$ cat src/rtl/vga_timing_pkg.sv
// Shared timing types and defaults for the VGA raster generator.
// Defaults describe 640x480 @ 60 Hz with a 25.175 MHz pixel rate.
package vga_timing_pkg;

  // Horizontal defaults (pixels)
  localparam int unsigned VGA_H_ACTIVE = 640;
  localparam int unsigned VGA_H_FP     = 16;
  localparam int unsigned VGA_H_SYNC   = 96;
  localparam int unsigned VGA_H_BP     = 48;

  // Vertical defaults (lines)
  localparam int unsigned VGA_V_ACTIVE = 480;
  localparam int unsigned VGA_V_FP     = 10;
  localparam int unsigned VGA_V_SYNC   = 2;
  localparam int unsigned VGA_V_BP     = 33;

  // Both syncs are active-low in the classic 640x480 mode
  localparam bit VGA_H_POL = 1'b0;
  localparam bit VGA_V_POL = 1'b0;

  // Wide enough for 800 pixels and 525 lines
  localparam int unsigned VGA_CW = 11;

  // One axis of raster timing. Segment order along the axis is
  // active, front porch, sync, back porch.
  typedef struct packed {
    int unsigned len_active;
    int unsigned len_fp;
    int unsigned len_sync;
    int unsigned len_bp;
    logic        pol;
  } axis_timing_t;

  // Positions per axis period (pixels per line or lines per frame)
  function automatic int unsigned axis_total(input axis_timing_t t);
    return t.len_active + t.len_fp + t.len_sync + t.len_bp;
  endfunction

endpackage

$ cat src/rtl/vga_axis_timer.sv
// One raster axis: position counter with wrap, sync/active decode of
// the next position, and a one-clock strobe when position returns to 0.
// Chained twice (pixels, then lines) to form the full raster.
module vga_axis_timer
  import vga_timing_pkg::*;
#(
  parameter int unsigned ACTIVE = VGA_H_ACTIVE,
  parameter int unsigned FP     = VGA_H_FP,
  parameter int unsigned SYNC   = VGA_H_SYNC,
  parameter int unsigned BP     = VGA_H_BP,
  parameter bit          POL    = VGA_H_POL,
  parameter int unsigned CW     = VGA_CW
) (
  input  logic          clk,
  input  logic          rst_n,
  input  logic          advance,
  output logic [CW-1:0] count,
  output logic          sync,
  output logic          active_next,
  output logic          wrap,
  output logic          start
);

  localparam axis_timing_t TIMING = '{
    len_active: ACTIVE,
    len_fp:     FP,
    len_sync:   SYNC,
    len_bp:     BP,
    pol:        POL
  };
  localparam int unsigned TOTAL = axis_total(TIMING);

  // Segment boundaries expressed in counter width
  localparam logic [CW-1:0] LAST       = CW'(TOTAL - 1);
  localparam logic [CW-1:0] ACTIVE_END = CW'(ACTIVE);
  localparam logic [CW-1:0] SYNC_BEGIN = CW'(ACTIVE + FP);
  localparam logic [CW-1:0] SYNC_END   = CW'(ACTIVE + FP + SYNC);

  // Elaboration-time sanity: every segment present, counter wide enough
  if (ACTIVE == 0 || FP == 0 || SYNC == 0 || BP == 0) begin : g_bad_segment
    $error("vga_axis_timer: every timing segment must be nonzero");
  end
  if (CW == 0 || CW > 31 || TOTAL > (32'd1 << CW)) begin : g_bad_width
    $error("vga_axis_timer: CW too narrow for axis total");
  end

  logic [CW-1:0] count_next;
  logic          at_last;
  logic          in_sync_next;

  assign at_last = (count == LAST);

  // Carry into the next axis: this axis is leaving its last position
  assign wrap = advance && at_last;

  // Next position: step when advanced, wrapping from the last position
  always_comb begin
    count_next = count;
    if (advance) begin
      count_next = at_last ? '0 : count + 1'b1;
    end
  end

  // Decodes are taken on the next position so the registered flags line
  // up with the registered count in the same cycle
  assign active_next  = (count_next < ACTIVE_END);
  assign in_sync_next = (count_next >= SYNC_BEGIN) && (count_next < SYNC_END);

  // Position, sync level and return-to-zero strobe registers
  always_ff @(posedge clk or negedge rst_n) begin
    if (!rst_n) begin
      count <= LAST;
      sync  <= !POL;
      start <= 1'b0;
    end else begin
      count <= count_next;
      sync  <= in_sync_next ? POL : !POL;
      // Entering position 0 happens exactly on a wrap, so the strobe
      // lasts one clock regardless of how long advance stays high
      start <= wrap;
    end
  end

endmodule

$ cat src/rtl/vga_timing_gen.sv
// VGA raster timing generator: horizontal and vertical axis timers
// chained through the horizontal wrap, plus the display-enable flag.
// Reset parks the raster on the last back-porch position so the first
// pixel enable lands on (0,0) and starts a complete frame.
module vga_timing_gen
  import vga_timing_pkg::*;
#(
  parameter int unsigned H_ACTIVE = VGA_H_ACTIVE,
  parameter int unsigned H_FP     = VGA_H_FP,
  parameter int unsigned H_SYNC   = VGA_H_SYNC,
  parameter int unsigned H_BP     = VGA_H_BP,
  parameter int unsigned V_ACTIVE = VGA_V_ACTIVE,
  parameter int unsigned V_FP     = VGA_V_FP,
  parameter int unsigned V_SYNC   = VGA_V_SYNC,
  parameter int unsigned V_BP     = VGA_V_BP,
  parameter bit          H_POL    = VGA_H_POL,
  parameter bit          V_POL    = VGA_V_POL,
  parameter int unsigned CW       = VGA_CW
) (
  input  logic          clk,
  input  logic          rst_n,
  input  logic          pix_en,
  output logic [CW-1:0] h_count,
  output logic [CW-1:0] v_count,
  output logic          h_sync,
  output logic          v_sync,
  output logic          de,
  output logic          line_start,
  output logic          frame_start
);

  logic h_wrap;
  logic h_active_next;
  logic v_active_next;
  logic v_wrap_unused;  // end-of-frame carry; nothing downstream chains off it

  // Pixel axis: steps on every enabled pixel clock
  vga_axis_timer #(
    .ACTIVE (H_ACTIVE),
    .FP     (H_FP),
    .SYNC   (H_SYNC),
    .BP     (H_BP),
    .POL    (H_POL),
    .CW     (CW)
  ) u_h_axis (
    .clk         (clk),
    .rst_n       (rst_n),
    .advance     (pix_en),
    .count       (h_count),
    .sync        (h_sync),
    .active_next (h_active_next),
    .wrap        (h_wrap),
    .start       (line_start)
  );

  // Line axis: steps only when the pixel axis wraps, so v_sync can only
  // change in the cycle where h_count becomes 0
  vga_axis_timer #(
    .ACTIVE (V_ACTIVE),
    .FP     (V_FP),
    .SYNC   (V_SYNC),
    .BP     (V_BP),
    .POL    (V_POL),
    .CW     (CW)
  ) u_v_axis (
    .clk         (clk),
    .rst_n       (rst_n),
    .advance     (h_wrap),
    .count       (v_count),
    .sync        (v_sync),
    .active_next (v_active_next),
    .wrap        (v_wrap_unused),
    .start       (frame_start)
  );

  // Display enable registered from both next-position decodes
  always_ff @(posedge clk or negedge rst_n) begin
    if (!rst_n) begin
      de <= 1'b0;
    end else begin
      de <= h_active_next && v_active_next;
    end
  end

endmodule

$ cat config.mk
export PLATFORM = asap7
export DESIGN_NAME = vga_timing_gen
export DESIGN_NICKNAME = d
export VERILOG_FILES = /design/src/rtl/vga_timing_pkg.sv /design/src/rtl/vga_axis_timer.sv /design/src/rtl/vga_timing_gen.sv
export SDC_FILE = /design/constraint.sdc
export NUM_CORES = 1
export LEC_CHECK = 0
export BUFFER_PORTS_ARGS = -buffer_cell BUFx2_ASAP7_75t_R
export CELL_PAD_IN_SITES_DETAIL_PLACEMENT = 0
export CELL_PAD_IN_SITES_GLOBAL_PLACEMENT = 1
export CORE_AREA = 1 1 8.4 8.6
export CORNER = BC
export CTS_CLUSTER_DIAMETER = 40
export CTS_CLUSTER_SIZE = 14
export DETAILED_ROUTE_END_ITERATION = 7
export DIE_AREA = 0 0 9.4 9.6
export PLACE_DENSITY_LB_ADDON = 0.1
export SYNTH_ARGS = -nofsm -noshare
export SYNTH_HDL_FRONTEND = slang
export SYNTH_SLANG_ARGS = --single-unit
$ cat constraint.sdc
# times in ps, capacitances in fF
create_clock -name clk -period 310 [get_ports clk]
set_clock_uncertainty 20 [all_clocks]
set_input_delay 0 -clock clk [delete_from_list [all_inputs] [get_ports clk]]
set_output_delay 0 -clock clk [all_outputs]
set_load 0.5 [all_outputs]
== Word level (Yosys, flattened, before mapping) ==
Index checks and enable logic that the tools add are counted.
Storage, ports and cells
  flip-flop bits (word level): 27
  input port bits: 3
  output and inout bits: 27
  logic and storage cells: 28
Operators by class
  $add $sub $neg: 2
  magnitude comparators: 6
  equality and inequality tests: 2
  multiplexer cells: 6
  reductions and logical operators: 5
Operators with widths (number)
  11-bit 2-to-1 mux: 4
  11-bit by 1-bit adder with 11-bit output (second input constant): 2
  11-bit by 10-bit equality test with 1-bit output (second input constant): 2
  11-bit by 10-bit less-than comparator with 1-bit output (second input constant): 2
  11-bit by 9-bit less-than comparator with 1-bit output (second input constant): 2
  11-bit by 10-bit greater-or-equal comparator with 1-bit output (second input constant): 1
  11-bit by 9-bit greater-or-equal comparator with 1-bit output (second input constant): 1
  1-bit logical AND: 5
  1-bit 2-to-1 mux: 2

== Depth between registers and ports, before layout ==
  depth after elaboration: 6
  mapped depth: 9

== By module ==
From an unflattened synthesis, not the netlist that was laid out.
Second synthesis, totals
  cells, all modules: 143
  area, all modules: 21.126 um^2
Modules (own cells, without submodules)
  vga_axis_timer (u_v_axis): instances 1, cells an instance 70, area an instance 10.323 um^2, seq. area each 4.928 um^2
  vga_axis_timer (u_h_axis): instances 1, cells an instance 69, area an instance 10.191 um^2, seq. area each 4.928 um^2
  vga_timing_gen: instances 1, cells an instance 4, area an instance 0.612 um^2, seq. area each 0.379 um^2

== Least setup slack after synthesis ==
OpenSTA, ideal clock, no wires.
  kind: reg-to-reg
  from: register u_h_axis.count[1]
  to: register u_h_axis.sync
  setup time: 6.1 ps
  arrival: 228.3 ps
  data required time: 283.9 ps
  setup slack: 55.6 ps
  cell stages (with the launch flop): 9
  cell sequence: DFFASRHQNx1 OR4x2 OR4x1 BUFx3 OR3x1 OR3x1 XNOR2x2 INVx2 OR4x2
Between the ends
  cells in the longest elaborated chain, start to end: 6
  elaborated cells between the ends (all ways): 8
RTL lines
  start, declared: line vga_axis_timer.sv:17  | output logic [CW-1:0] count,
  start signal, assigned: line vga_axis_timer.sv:76  | count <= count_next;
  11-bit by 1-bit adder with 11-bit output or 11-bit by 10-bit equality test with 1-bit output (tied branches): line vga_axis_timer.sv:60, vga_axis_timer.sv:51
  11-bit 2-to-1 mux *: line vga_axis_timer.sv:60  | count_next = at_last ? '0 : count + 1'b1;
  11-bit 2-to-1 mux *: line vga_axis_timer.sv:59  | if (advance) begin
  via u_h_axis.count_next[10]: line vga_axis_timer.sv:47  | logic [CW-1:0] count_next;
  11-bit by 10-bit greater-or-equal comparator with 1-bit output or 11-bit by 10-bit less-than comparator with 1-bit output (tied branches): line vga_axis_timer.sv:67  | assign in_sync_next = (count_next >= SYNC_BEGIN) && (count_next < SYNC_END);
  1-bit logical AND *: line vga_axis_timer.sv:67
  1-bit 2-to-1 mux *: line vga_axis_timer.sv:77  | sync <= in_sync_next ? POL : !POL;
  end signal, assigned: line vga_axis_timer.sv:73  | sync <= !POL;
  end signal, assigned: line vga_axis_timer.sv:77
  end, declared: line vga_axis_timer.sv:18  | output logic sync,
Mark *: on every way through the listed nets, which the timed path passes. The rest lies on a longest branch.

== Worst setup path after layout ==
  from: register u_h_axis.count[2]
  to: register u_h_axis.sync
The elaborated chain is that of the path after synthesis.

==> results.toml <==
[run_status]
run_status = "finished, final reports clean"

[global_route]
gr-total-overflow = 0
grt_pass1_wl_um = 627
largest_net_degree_at_the_start_of_global_routing = 28
vias_in_the_first_global_route = 1397
gr-usage-all-layers_pct = 5.53

[sta]
final-hold-violation-count = 0
timing.slew.headroom_pct = 68.9
post-route-min-period_ps = 269
finalCritPeriodShare_pct = 86.7
setup_violations = 0
timing.setup.tns_ps = 0
tightest_slew_ps = 99.7
max_freq_ghz = 3.72
grt_setup_unrepaired = "false"
finalMaxSlewViolations = 0
finalWorstSetupSlack_ps = 41.2

[cells_and_area]
post_route_cells_drive_above_1_share_pct = 36.2
fin_util_pct = 50.1
antenna-diode-count = 0
num-nets-final = 214
synthToLayoutAreaGrowth_pct = 27.3
final_design_area_no_fill_um2 = 26.8

[yosys]
synth_seq_cells = 27
sequential_element_share_of_the_synthesized_area_pct = 48.5
avgSynthCellArea_um2 = 0.146
ys_async_sr_fraction_pct = 100
synth.top_cell.area_share_pct = 48.5
yosys.cell_types.count = 30
ys.flop_type = "DFFASRHQNx1"
synth.yosys.warnings = 1
netlist_instances = 144
synth.cell_area_um2 = 21.1
post_synth_most_frequent_cells = "34 x INVx1, 27 x DFFASRHQNx1, 12 x XNOR2x2"
yosysMostFrequentCell = "INVx1"
synth_top_cells_by_area = "DFFASRHQNx1 49%, XNOR2x2 9.1%, INVx1 7.1%, OR3x1 3.7%, NOR3x1 3.0%"
synth_area_leader_cell = "DFFASRHQNx1"

[pwr]
cellPowerDensity_nw_per_um2 = 15300
power_uw = 412
ir_worst_vdd_uv = 2440
power.leakage_nw = 13.1

[drt]
m3RoutedLength_um = 192
antenna_left = 0
detailroute.via_count = 1448
drcViolationCount = 0
wl_m4_um = 22
detail_route.wl_per_cell_um = 1.45
routed_via_density = 5.48
drt_pass1_iterations = 3
first_iter_violations = 4
detail_route.wirelength_um = 382
highest_layer = "M5"
routed_length_on_m2_um = 151

[clock_network]
insertion_delay_ps = 38
clock-root-buffer = "BUFx2"
clock_sink_count = 27
numCtsBuffers = 3
htree_num_levels = 1
cts_resized = 0
max-clock-path-buffers = 2
cts_tree = "done"
cts.clk_slew.worst_paths_ps = 34

[critical_path]
setup.worst_path.start_class = "flop"
timing.critical_path.arrival_ps = 285
crit_required_ps = 326
critical_path_class = "reg -> reg"
worst_setup_path_end_kind = "flop"
largest_fanout_on_the_critical_path = 6

[die]
fp.coreArea_um2 = 53.5
floorplan.die.width_um = 9.40
effective_utilization_at_floorplan_pct = 39.4
floorplan.io_pins = 30
die_area_um2 = 90.2
placement_rows = 27
die_height_um = 9.60

[placed_design]
routabilityCongestion = 0.507
io_buffer_count = 29
dp_worst_setup_slack_ps = 46.1
hpwl_um = 302
detailed_place.area_um2 = 25.7

[hold_path]
min-delay-path-class = "in -> reg"

[flow_run]
maxCapViolCount = 0
[per-stage QoR]
step | std cells | hold slack, ps
6_report | 264 | 3.16
5_1_grt | 264 | 1.96
4_1_cts | 264 | 2.26
3_5_place_dp | 251 | -0.259
3_3_place_gp | 251 | -0.855
2_1_floorplan | 170 | -45.8
[area by class of cell]
cell class / count / area [um^2]
fill: 317 / 26.7
sequential: 27 / 10.2
multi-input combinational: 78 / 8.97
timing repair buffer: 38 / 2.77
inverter: 36 / 1.66
tap: 54 / 1.57
tie: 27 / 1.18
clock buffer: 4 / 0.452
[worst max-delay path, stage by stage (launching register included)]
cell and delay, ps:
DFFASRHQNx1 56, OR4x2 34, OR4x1 43, OR3x1 31
OR3x1 23, XNOR2x2 23, INVx2 6, OR4x2 28
[final timing paths]
check | start | end | slack, ps | cells after the start
max | u_h_axis.count[2] | u_h_axis.sync | 41 | 7
min | pix_en | u_h_axis.count[1] | 3 | 6
max reg2reg | u_h_axis.count[2] | u_h_axis.sync | 41 | 7
min reg2reg | u_v_axis.count[0] | u_v_axis.count[0] | 26 | 1
max in group asynchronous | rst_n | u_h_axis.count[2] | 212 | 6
min in group asynchronous | rst_n | u_v_axis.start | 11 | 6
[layout by cell type (no fill, tap or decap), drive strengths merged]
cell / netlist / routed
NOR2: 2 / 2
AOI211: 1 / 1
TIEHI: 1 / 27
OR3: 14 / 14
OAI22: 1 / 1
DFFASRHQN: 27 / 27
AND4: 5 / 5
AND2: 5 / 5
AND5: 1 / 1
OR5: 2 / 2
AO21: 3 / 3
INV: 36 / 36
XNOR2: 13 / 13
NAND2: 7 / 7
NOR3: 4 / 4
BUF: 2 / 42
OR2: 4 / 4
AND3: 2 / 2
OAI21: 4 / 4
OR4: 7 / 7
NAND3: 1 / 1
OA21: 2 / 2
[state kept, by name, summed over array words and instances, names as in the netlist]
name            count
u_v_axis.count     11
u_h_axis.sync       1
u_h_axis.count     11
u_v_axis.sync       1
u_v_axis.start      1
de                  1
u_h_axis.start      1
[logic make-up (layout without fill, tap and decap cells)]
kind of cell | after synthesis | after routing | synth area share, %
compound gates | 11 | 11 | 5.95
xor+xnor | 13 | 13 | 9.96
buf+inv | 38 | 78 | 8.71
flops | 27 | 27 | 48.5
other cells | 1 | 27 | 0.207
simple gates | 54 | 54 | 26.6
[repair_timing]
action | CTS | global route
hold buffers | 9 | 0
setup buffers | 0 | 0
endpoints found under the hold margin | 34 | 0
[power by group]
group / switching (mW) / internal [mW]
Combinational: 0.0647 / 0.0841
Sequential: 0.0392 / 0.149
Clock: 0.0395 / 0.0353
[layer usage]
metal | GRT usage, % | vias to the layer above
M7 | 0 | -
M6 | 0 | 0
M5 | 2.00 | 0
M4 | 1.92 | 20
M3 | 11.9 | 55
M2 | 11.0 | 810
M1 | - | 563
Power figures use the tool's default switching activity.
